[src/rtl/hwc_pkg.sv]
// hwc_pkg: shared state encoding and default sizing for hit_window_counter.
package hwc_pkg;
    localparam int WINDOW_DEF = 256;
    localparam int CNT_W_DEF  = 9;
    typedef enum logic [1:0] {
        RX_WAIT  = 2'd0,
        RX_ACK   = 2'd1,
        TX_VALID = 2'd2,
        TX_ACK   = 2'd3
    } state_t;
endpackage

[src/rtl/hwc_counter.sv]
// hwc_counter: CNT_W-bit up counter with synchronous clear and increment enable.
module hwc_counter #(
    parameter int CNT_W = 9
) (
    input  logic             i_clk,
    input  logic             i_rst,
    input  logic             i_clr,
    input  logic             i_en,
    output logic [CNT_W-1:0] o_q
);
    logic [CNT_W-1:0] r_q;
    always_ff @(posedge i_clk or posedge i_rst)
        if (i_rst)      r_q <= '0;
        else if (i_clr) r_q <= '0;
        else if (i_en)  r_q <= r_q + 1'b1;
    assign o_q = r_q;
endmodule

[src/rtl/hit_window_counter.sv]
// hit_window_counter: counts inside-circle hits per WINDOW samples, four-phase handshakes both sides.
// Define HWC_MISS_OUT_EN to add the registered misses output.
module hit_window_counter
    import hwc_pkg::*;
#(
    parameter int WINDOW = WINDOW_DEF,
    parameter int CNT_W  = CNT_W_DEF
) (
    input  logic             clock,
    input  logic             reset,
    input  logic             dav_,
    output logic             rfd,
    input  logic             z,
    output logic             dav_out_,
    input  logic             rfd_out,
    output logic [CNT_W-1:0] hits
`ifdef HWC_MISS_OUT_EN
   ,output logic [CNT_W-1:0] misses
`endif
);
    state_t           r_state, w_next;
    logic             r_rfd, w_rfd, r_dav_out_, w_dav_out_;
    logic             w_load, w_clr, w_smp_en, w_hit_en;
    logic [CNT_W-1:0] r_hits, w_hit_cnt, w_smp_cnt;

    hwc_counter #(.CNT_W(CNT_W)) u_hit (
        .i_clk(clock), .i_rst(reset), .i_clr(w_clr), .i_en(w_hit_en), .o_q(w_hit_cnt)
    );
    hwc_counter #(.CNT_W(CNT_W)) u_smp (
        .i_clk(clock), .i_rst(reset), .i_clr(w_clr), .i_en(w_smp_en), .o_q(w_smp_cnt)
    );

    // TX transitions also look at our own registered dav_out_ so no handshake phase is skipped
    always_comb begin
        w_next     = r_state;
        w_rfd      = r_rfd;
        w_dav_out_ = r_dav_out_;
        w_load     = 1'b0;
        w_clr      = 1'b0;
        w_smp_en   = 1'b0;
        w_hit_en   = 1'b0;
        case (r_state)
            RX_WAIT: begin
                w_rfd = 1'b1;
                if (!dav_) begin
                    w_rfd    = 1'b0;
                    w_smp_en = 1'b1;
                    w_hit_en = z;
                    w_next   = RX_ACK;
                end
            end
            RX_ACK: begin
                w_rfd = 1'b0;
                if (dav_) begin
                    w_load = w_smp_cnt == CNT_W'(WINDOW);
                    w_rfd  = !w_load;
                    w_next = w_load ? TX_VALID : RX_WAIT;
                end
            end
            TX_VALID: begin
                w_rfd      = 1'b0;
                w_dav_out_ = 1'b0;
                if (!r_dav_out_ && !rfd_out) w_next = TX_ACK;
            end
            TX_ACK: begin
                w_dav_out_ = 1'b1;
                if (r_dav_out_ && rfd_out) begin
                    w_clr  = 1'b1;
                    w_rfd  = 1'b1;
                    w_next = RX_WAIT;
                end
            end
            default: begin
                w_clr      = 1'b1;
                w_rfd      = 1'b1;
                w_dav_out_ = 1'b1;
                w_next     = RX_WAIT;
            end
        endcase
    end

    always_ff @(posedge clock or posedge reset)
        if (reset) begin
            r_state    <= RX_WAIT;
            r_rfd      <= 1'b1;
            r_dav_out_ <= 1'b1;
            r_hits     <= '0;
        end else begin
            r_state    <= w_next;
            r_rfd      <= w_rfd;
            r_dav_out_ <= w_dav_out_;
            if (w_load) r_hits <= w_hit_cnt;
        end

`ifdef HWC_MISS_OUT_EN
    logic [CNT_W-1:0] r_misses;
    always_ff @(posedge clock or posedge reset)
        if (reset)       r_misses <= '0;
        else if (w_load) r_misses <= CNT_W'(WINDOW) - w_hit_cnt;
    assign misses = r_misses;
`endif

    assign rfd      = r_rfd;
    assign dav_out_ = r_dav_out_;
    assign hits     = r_hits;
endmodule
[config.mk]
export PLATFORM = asap7
export DESIGN_NAME = hit_window_counter
export DESIGN_NICKNAME = d
export VERILOG_FILES = /design/src/rtl/hwc_pkg.sv /design/src/rtl/hwc_counter.sv /design/src/rtl/hit_window_counter.sv
export SDC_FILE = /design/constraint.sdc
export NUM_CORES = 1
export LEC_CHECK = 0
export ABC_AREA = 1
export BUFFER_PORTS_ARGS = -buffer_cell BUFx2_ASAP7_75t_R
export CAP_MARGIN = 20
export CORE_MARGIN = 1
export CORE_UTILIZATION = 47
export CORNER = TC
export CTS_CLUSTER_DIAMETER = 8
export CTS_CLUSTER_SIZE = 16
export DETAILED_ROUTE_END_ITERATION = 6
export PLACE_DENSITY = 0.67
export SLEW_MARGIN = 20
export SYNTH_ARGS = -nofsm -noshare
export SYNTH_HDL_FRONTEND = slang
export SYNTH_SLANG_ARGS = --single-unit
export TNS_END_PERCENT = 1
[constraint.sdc]
# times in ps, capacitances in fF
create_clock -name clock -period 390 [get_ports clock]
set_clock_uncertainty 5 [all_clocks]
set_input_delay 39 -clock clock [delete_from_list [all_inputs] [get_ports clock]]
set_output_delay 39 -clock clock [all_outputs]
set_load 5 [all_outputs]
==> results of run 1 <==
-- worst register-to-register path, stage delays in order (launching register included) --
cell	delay (ps)
DFFASRHQNx1	98
NOR2x2	29
NAND2x2	44
OAI21x1	51
NAND2x2	23
AND2x2	24
AND2x4	18
-- metrics by stage --
stage | utilization | hold WS (ps)
final | 0.553 | 12.0
after global placement | 0.540 | 50.8
after CTS | 0.553 | 9.56
after global routing | 0.553 | 8.40
after floorplan | - | 49.9
after detailed placement | 0.540 | 51.1
-- power breakdown --
group	internal (mW)	total [mW]	leakage [nW]	switching, mW
logic	0.0861	0.217	14.8	0.131
registers	0.141	0.196	5.01	0.0545
clock network	0.0323	0.0630	0.887	0.0307
total	0.260	0.476	20.7	0.216
-- cells in the mapped netlist --
library cell | instances | area share
INVx3 | 2 | 0.0053
TIEHIx1 | 1 | 0.0016
NOR2x2 | 2 | 0.011
AOI22x1 | 1 | 0.0053
NOR2x1 | 21 | 0.067
NOR3x1 | 4 | 0.023
DFFASRHQNx1 | 31 | 0.43
BUFx3 | 4 | 0.013
AND3x1 | 6 | 0.019
OR3x1 | 1 | 0.0032
INVx1 | 32 | 0.051
AO31x2 | 1 | 0.0085
AOI211x1 | 1 | 0.0064
BUFx6f | 1 | 0.0053
AO21x1 | 11 | 0.035
AOI21x1 | 6 | 0.025
AND2x2 | 7 | 0.022
NAND2x2 | 4 | 0.021
AND2x4 | 1 | 0.0053
NAND3x1 | 3 | 0.017
BUFx2 | 2 | 0.0053
OR4x1 | 2 | 0.0074
AND4x1 | 1 | 0.0037
OAI21x1 | 25 | 0.11
OA21x2 | 6 | 0.022
NAND2x1 | 26 | 0.083
-- flip-flops by register name (all words and copies together) (netlist names) --
signal     flops
hits           9
rfd            1
u_hit.o_q      9
u_smp.o_q      9
r_state        2
dav_out_       1
-- final cells by class --
type                            instances  area share
Clock buffer                            7      0.0234
Sequential cell                        31       0.369
Inverter                               34      0.0486
Multi-Input combinational cell        129       0.425
Timing Repair Buffer                   17      0.0399
Tap cell                               56      0.0513
Tie cell                               31      0.0426
-- kinds of logic (layout without fill, tap and decap cells) --
family,count (synthesis),in the layout,share of synthesized area
compound gates,51,51,0.209
flops,31,31,0.427
other cells,1,31,0.00159
buf+inv,41,58,0.0795
simple gates,78,78,0.283
-- metal layers --
| metal | global-route usage | vias to the layer above | part of all wire |
|---|---|---|---|
| M1 | - | 699 | - |
| M2 | 0.141 | 970 | 0.38 |
| M3 | 0.128 | 68 | 0.50 |
| M4 | 0.0204 | 17 | 0.087 |
| M5 | 0.0237 | 0 | 0.035 |
| M6 | 0 | 0 | 0 |
| M7 | 0 | - | 0 |
-- final timing paths --
path	to	cells after the start	start	slack, ps
min reg2reg	hits[2]$_DFFE_PP0P_	1	u_hit.o_q[2]$_DFFE_PP0P_	49
max	u_hit.o_q[2]$_DFFE_PP0P_	6	r_state[0]$_DFFE_PP0P_	82
min	r_state[1]$_DFFE_PP0P_	3	rfd_out	12
max reg2reg	u_hit.o_q[2]$_DFFE_PP0P_	6	r_state[0]$_DFFE_PP0P_	82
min in group asynchronous	u_hit.o_q[2]$_DFFE_PP0P_	2	reset	14
max in group asynchronous	hits[8]$_DFFE_PP0P_	3	reset	275
==> metrics.yaml, run 1 <==
global_route:
  grt_max_degree: 17
  grt-ovfl-total: 0
  grt_pass1_wl_um: 726
  first_global_vias: 1637
  grt_use_total: 0.0640
clocking:
  cts_hold_buf: 0
  ctsRootBufferMaster: "BUFx2"
  numCtsBuffers: 5
  clockBufferDepth: 2
  postCtsSetupRepairBufs: 0
  clkTransAtPathRegs_ps: 29
  cts_htree_levels: 2
  clk_latency_ps: 50
  cts_tree: "done"
  cts_sinks: 31
  cts_resized: 0
power:
  power_density_nw_per_um2: 15000
  p_total_mw: 0.476
  peakVddDrop_mv: 2.43
  p_leak_nw: 20.7
place:
  place_congestion: 0.507
  pre_cts_ws_ps: 85.5
  dpl.cell_count: 298
  dp_hpwl_um: 329
  dpl_cell_area_um2: 31.1
  io_buffers: 15
worst_setup_path:
  cpMostUsedCell: "NAND2x2"
  cp_num_buf_inv: 0
  slowest_stage: "DFFASRHQNx1"
  cp_data_arrival_time_ps: 338
  max_stage_delay_ps: 98
  worst-setup-path-type: "reg2reg"
  cp-start-kind: "register"
  crit_path_cell_trace: "NOR2x2 -> NAND2x2 -> OAI21x1 -> NAND2x2 -> AND2x2 -> AND2x4"
  cp.required_ps: 420
  cp-end-kind: "register"
  cp_top_family: "simple AND/OR/NAND/NOR gates"
  critPathMaxFanout: 12
timing:
  finalHoldViolCount: 0
  slew_viol_final: 0
  fin_crit_ps: 308
  fin_setup_tns_ps: 0
  slew_headroom: 0.545
  worst_slack_ps: 81.9
  finalCritPeriodShare: 0.790
  max_freq_mhz: 3250
  rsz0062_at_grt: "no"
  worst_pin_slew_ps: 146
  setup_viol: 0
cells_and_area:
  final_cell_mix: "INVx1 (32), DFFASRHQNx1 (31), TIEHIx1 (31), NAND2x1 (26), OAI21x1 (25)"
  stdcell_area_um2: 31.8
  seq_area_um2: 11.8
  multiInputGateArea_um2: 13.5
  fin_cells: 305
  area_growth_pct: 15.7
  antenna_cells: 0
  final_common_cell: "INVx1"
  n_fill_cell: 321
  nNetsFinal: 254
  drive_above_1_share: 0.189
synth:
  syn-instance-count: 202
  netlist-cell-type-count: 26
  ys_seq_area_frac: 0.427
  synthesis.area_um2: 27.5
  yosys_warnings: 1
  synth-seq-cells: 31
  avgSynthCellArea_um2: 0.136
floorplan:
  core-area_um2: 57.6
  rows: 28
  fp.dieH_um: 9.65
  die-width_um: 9.65
  ios: 16
  start_util: 0.478
  dieArea_um2: 93.1
route:
  ant_nets: 0
  m4_length_um: 37
  vias: 1754
  m2Wirelength_um: 162
  drt-vias-per-instance: 5.75
  drtIter0Drc: 21
  drc: 0
  routedWlPerCell_um: 1.40
  drt_first_pass_iters: 2
  routed_wirelength_um: 427
  routed-wl-m3_um: 212
worst_hold_path:
  hp-class: "in2reg"
flow_run:
  maxCapViolations: 0
status:
  status: "completed"
(Power assumes the default switching activity.)
==> run 2: changes to the inputs <==
PLACE_DENSITY = 0.69   (was 0.67)
clock period = 260 ps   (was 390 ps; I/O delays follow)
==> run 2 against run 1 <==
Wire length increased by 5.6%. Clock-buffer cell count increased by 1. First-iteration DRC count decreased by 24%. Sequential power increased by 40%. Final area increased by 8.0%. Clock power increased by 52%. Via count increased by 7.5%. Worst setup slack got worse by 79 ps. Largest cell class unchanged.
==> metrics.yaml, run 2 (synthesized netlist as in run 1, its figures left out) <==
power:
  swShare: 0.438  # -0.0166
  p_leak_nw: 24.9  # +20%
  seqPwrFrac: 0.352  # -0.060
  p_switching_mw: 0.341  # +58%
  power_density_nw_per_um2: 22700  # +52%
  p_comb_frac: 0.525  # +0.069
  peakVddDrop_mv: 4.32  # +78%
  clkPwrFrac: 0.123  # -0.009
  p_int_mw: 0.439  # +69%
  p_total_mw: 0.780  # +64%
timing:
  finalHoldViolCount: 0  # unchanged
  setup_viol: 0  # unchanged
  fin_hold_ws_ps: 1.71  # -10.2 ps
  fin_setup_tns_ps: 0  # unchanged
  max_freq_mhz: 3900  # +20%
  fin_crit_ps: 257  # -51.4 ps
  rsz0062_at_grt: "yes"
  finalCritPeriodShare: 0.987  # +0.197
  slew_headroom: 0.700  # +0.155
  slew_viol_final: 0  # unchanged
  worst_pin_slew_ps: 95.9  # -49.7 ps
clocking:
  ctsRootBufferMaster: "BUFx2"
  cts_tree: "done"
  clk_latency_ps: 50  # about the same
  cts_sinks: 31  # unchanged
  clkTransAtPathRegs_ps: 30  # about the same
  clockBufferDepth: 2  # unchanged
  cts_htree_levels: 2  # unchanged
  numCtsBuffers: 5  # unchanged
route:
  m2Wirelength_um: 166  # +2.5%
  vias: 1885  # +7.5%
  drt-vias-per-instance: 5.68  # -1.3%
  drtIter0Drc: 16  # -24%
  routedWlPerCell_um: 1.36  # -3.0%
  drc: 0  # unchanged
  ant_nets: 0  # unchanged
  routed-wl-m3_um: 232  # +9.4%
  drt_first_pass_iters: 2  # unchanged
  routed_wirelength_um: 451  # +5.6%
  m4_length_um: 38  # +2.7%
floorplan:
  ios: 16  # unchanged
  rows: 28  # unchanged
  die-width_um: 9.65  # unchanged
  dieArea_um2: 93.1  # unchanged
  fp.dieH_um: 9.65  # unchanged
  core-area_um2: 57.6  # unchanged
  start_util: 0.478  # unchanged
worst_setup_path:
  worst-setup-path-type: "reg2reg"
  critPathMaxFanout: 7  # -5
  cp.required_ps: 289  # -130 ps
  cp_data_arrival_time_ps: 286  # -52 ps
  cp-end-kind: "register"
  cp-start-kind: "register"
cells_and_area:
  final_common_cell: "INVx1"
  fin_cells: 332  # +8.9%
  drive_above_1_share: 0.275  # +0.0866
  antenna_cells: 0  # unchanged
  final_cell_mix: "INVx1 (32), DFFASRHQNx1 (31), TIEHIx1 (31), NAND2x1 (26), BUFx3 (26)"
  nNetsFinal: 280  # +10%
  post-route-util: 0.597  # +0.0443
  area_growth_pct: 25.0
place:
  io_buffers: 15  # unchanged
  place_congestion: 0.517  # +2.0%
  dp_hpwl_um: 343  # +4.4%
  dpl.cell_count: 312  # +4.7%
global_route:
  grt_max_degree: 32  # +15
  grt-ovfl-total: 0  # unchanged
  first_global_vias: 1765  # +7.8%
  grt_pass1_wl_um: 751  # +3.4%
  grt_use_total: 0.0642  # +0.000256
flow_run:
  maxCapViolations: 0  # unchanged
status:
  status: "completed"
worst_hold_path:
  hp-class: "in2async"
-- run 2: changes by cell type in the layout (fill, tap and decap cells not counted), sizes merged --
cell  before  now
BUF       24   51
-- run 2: cell type report --
cell class,count,area (µm²)
Sequential cell,31,11.8
Timing Repair Buffer,43,3.59
Tap cell,56,1.63
Inverter,34,1.55
Tie cell,31,1.36
Clock buffer,8,0.787
Fill cell,335,23.2
Multi-Input combinational cell,129,13.7
-- run 2: layer usage --
layer,up-vias,share of wire,track usage
M1,751,-,-
M2,1040,0.37,0.138
M3,80,0.51,0.134
M4,14,0.084,0.0204
M5,0,0.029,0.0199
M6,0,0,0
M7,-,0,0
-- run 2: what timing repair did --
action,CTS,global route
gates resized for setup,1,3
setup buffers,6,5
cloned,0,0
pin swaps,2,8
setup endpoints to repair,4,11
hold endpoints to repair,1,0
hold buffers,1,0
-- run 2: power by group through the flow --
stage	clock network (mW)	registers, mW	logic, mW
finish	0.0958	0.274	0.410
global route	0.100	0.279	0.428
CTS	0.0968	0.275	0.397
detailed placement	0	0.280	0.383
global placement	0	0.279	0.381
floorplan	0	0.267	0.323
-- run 2: critical path, stage by stage, from the launching register on --
cell and delay (ps):
DFFASRHQNx1 83, NAND2x2 31, INVx3 13, NAND2x2 15
OAI21x1 29, NAND2x2 23, AND2x2 23, AND2x4 18
-- run 2: through the flow --
stage | area [µm²] | worst slack [ps]
after floorplan | 28.8 | 1.14
after global placement | 32.3 | -6.34
after detailed placement | 32.3 | -11.5
after CTS | 33.7 | 2.07
after global routing | 34.4 | -2.20
final | 34.4 | 3.33
-- run 2: path summary, 6_finish.rpt --
| kind | depth (start not counted) | to | slack [ps] | startpoint |
|---|---|---|---|---|
| worst max-delay path | 7 | u_hit.o_q[2]$_DFFE_PP0P_ | 3 | r_state[0]$_DFFE_PP0P_ |
| worst min-delay path | 3 | hits[0]$_DFFE_PP0P_ | 2 | reset |
| worst max register to register | 7 | u_hit.o_q[2]$_DFFE_PP0P_ | 3 | r_state[0]$_DFFE_PP0P_ |
| worst min register to register | 1 | hits[2]$_DFFE_PP0P_ | 47 | u_hit.o_q[2]$_DFFE_PP0P_ |
| max in group asynchronous | 3 | dav_out_$_DFFE_PP1P_ | 197 | reset |
| min in group clock | 4 | r_state[1]$_DFFE_PP0P_ | 14 | rfd_out |
==> run 3: changes to the inputs <==
RECOVER_POWER = 25   (was unset)
==> run 3 against run 2 <==
Clock-buffer cell count unchanged. Global-route usage unchanged. Clock power about the same. Wire length unchanged. Worst setup slack unchanged. Via count unchanged. Sequential power about the same. Die area unchanged. Combinational power about the same. Highest routed layer unchanged.
==> metrics.yaml, run 3 (synthesized netlist as in run 1, its figures left out) <==
status:
  status: "completed"
route:
  drt_first_pass_iters: 2  # unchanged
  m2Wirelength_um: 166  # unchanged
  routedWlPerCell_um: 1.36  # unchanged
  drtIter0Drc: 16  # unchanged
  ant_nets: 0  # unchanged
  routed-wl-m3_um: 232  # unchanged
  routed_wirelength_um: 451  # unchanged
  vias: 1885  # unchanged
  drt-vias-per-instance: 5.68  # unchanged
  drc: 0  # unchanged
  m4_length_um: 38  # unchanged
place:
  pre_cts_ws_ps: -11.5  # unchanged
  dp_hpwl_um: 343  # unchanged
  io_buffers: 15  # unchanged
  place_congestion: 0.517  # unchanged
  dpl.cell_count: 312  # unchanged
timing:
  setup_viol: 0  # unchanged
  slew_viol_final: 0  # unchanged
  worst_slack_ps: 3.33  # unchanged
  worst_pin_slew_ps: 139  # +43.2 ps
  slew_headroom: 0.565  # -0.135
  finalHoldViolCount: 0  # unchanged
  rsz0062_at_grt: "yes"
  fin_crit_ps: 257  # unchanged
  finalCritPeriodShare: 0.987  # unchanged
  max_freq_mhz: 3900  # unchanged
  fin_hold_ws_ps: 14.2  # +12.5 ps
cells_and_area:
  nNetsFinal: 280  # unchanged
  final_cell_mix: "INVx1 (32), DFFASRHQNx1 (31), TIEHIx1 (31), NAND2x1 (26)"
  final_common_cell: "INVx1"
  drive_above_1_share: 0.275  # unchanged
  seq_area_um2: 11.8  # unchanged
  fin_cells: 332  # unchanged
  area_growth_pct: 24.9  # about the same
  multiInputGateArea_um2: 13.7  # unchanged
  n_fill_cell: 335  # unchanged
  antenna_cells: 0  # unchanged
power:
  peakVddDrop_mv: 4.32  # about the same
  p_leak_nw: 24.8  # -0.14%
  power_density_nw_per_um2: 22700  # about the same
floorplan:
  start_util: 0.478  # unchanged
  rows: 28  # unchanged
  die-width_um: 9.65  # unchanged
  fp.dieH_um: 9.65  # unchanged
  core-area_um2: 57.6  # unchanged
  dieArea_um2: 93.1  # unchanged
  ios: 16  # unchanged
worst_setup_path:
  endpoint: "u_hit.o_q[2]$_DFFE_PP0P_"
  cp-start-kind: "register"
  worst-setup-path-type: "reg2reg"
  critPathMaxFanout: 7  # unchanged
  r2r-start: "r_state[0]$_DFFE_PP0P_"
  critPathLaunch: "r_state[0]$_DFFE_PP0P_"
  cp_data_arrival_time_ps: 286  # about the same
  reg2reg_slack_ps: 3  # about the same
  reg2reg_depth: 7  # unchanged
  cp.required_ps: 289  # about the same
  reg2reg_to: "u_hit.o_q[2]$_DFFE_PP0P_"
  cp-end-kind: "register"
clocking:
  cts_tree: "done"
  clkTransAtPathRegs_ps: 30  # about the same
  ctsRootBufferMaster: "BUFx2"
  clockBufferDepth: 2  # unchanged
  numCtsBuffers: 5  # unchanged
  cts_htree_levels: 2  # unchanged
  clk_latency_ps: 50  # about the same
  cts_sinks: 31  # unchanged
flow_run:
  maxCapViolations: 0  # unchanged
worst_hold_path:
  worstHoldStart: "rfd_out"
  hp-class: "in2reg"
global_route:
  first_global_vias: 1765  # unchanged
  grt-ovfl-total: 0  # unchanged
  grt_pass1_wl_um: 751  # unchanged
  grt_max_degree: 32  # unchanged
  grt_use_total: 0.0642  # unchanged
[run 3: cell types whose count changed in the layout (fill, tap and decap cells not counted)]
cell / previous run / this run
BUFx2: 22 / 23
BUFx3: 26 / 25
[run 3: timing repair]
item | in CTS | in global routing
resized for setup | 1 | 3
hold buffers | 1 | 0
setup buffers | 6 | 5
pin swaps | 2 | 8
endpoints found under the hold margin | 1 | 0
setup endpoints to repair | 4 | 11
[run 3: routing by layer]
metal  vias up  share of wire  track usage
M1         751              -            -
M2        1040           0.37        0.138
M3          80           0.51        0.134
M4          14          0.084       0.0204
M5           0          0.029       0.0199
M6           0              0            0
M7           -              0            0
[run 3: worst min path at each step]
stage	to	cells past startpoint
floorplan	r_state[1]$_DFFE_PP0P_	2
global placement	hits[2]$_DFFE_PP0P_	1
detailed placement	hits[2]$_DFFE_PP0P_	1
CTS	hits[0]$_DFFE_PP0P_	3
global route	r_state[1]$_DFFE_PP0P_	4
finish	r_state[1]$_DFFE_PP0P_	4
[run 3: area by class of cell]
cell class / instances / area share
multi-input cells: 129 / 0.399
repair buffers: 43 / 0.104
well taps: 56 / 0.0475
flip-flops and latches: 31 / 0.342
tie cells: 31 / 0.0395
clock buffers: 8 / 0.0229
inverters: 34 / 0.0450
[run 3: power breakdown]
part	switching, mW	total (mW)	internal [mW]
Sequential	0.0625	0.274	0.212
Combinational	0.232	0.410	0.178
Clock	0.0469	0.0958	0.0489
[run 3: critical path, cell delays in order, from the launching register on]
cell and delay, ps:
DFFASRHQNx1 83, NAND2x2 31, INVx3 13, NAND2x2 15, OAI21x1 29, NAND2x2 23
AND2x2 23, AND2x4 18
[run 3: through the flow]
stage          power, mW  cell area (µm²)  utilization  TNS (ps)
6_report           0.780             34.4        0.597         0
5_1_grt            0.807             34.4        0.597     -2.20
3_5_place_dp       0.663             32.3        0.561     -22.4
3_3_place_gp       0.660             32.3        0.561     -11.5
2_1_floorplan      0.590             28.8            -         0
4_1_cts            0.768             33.7        0.586         0
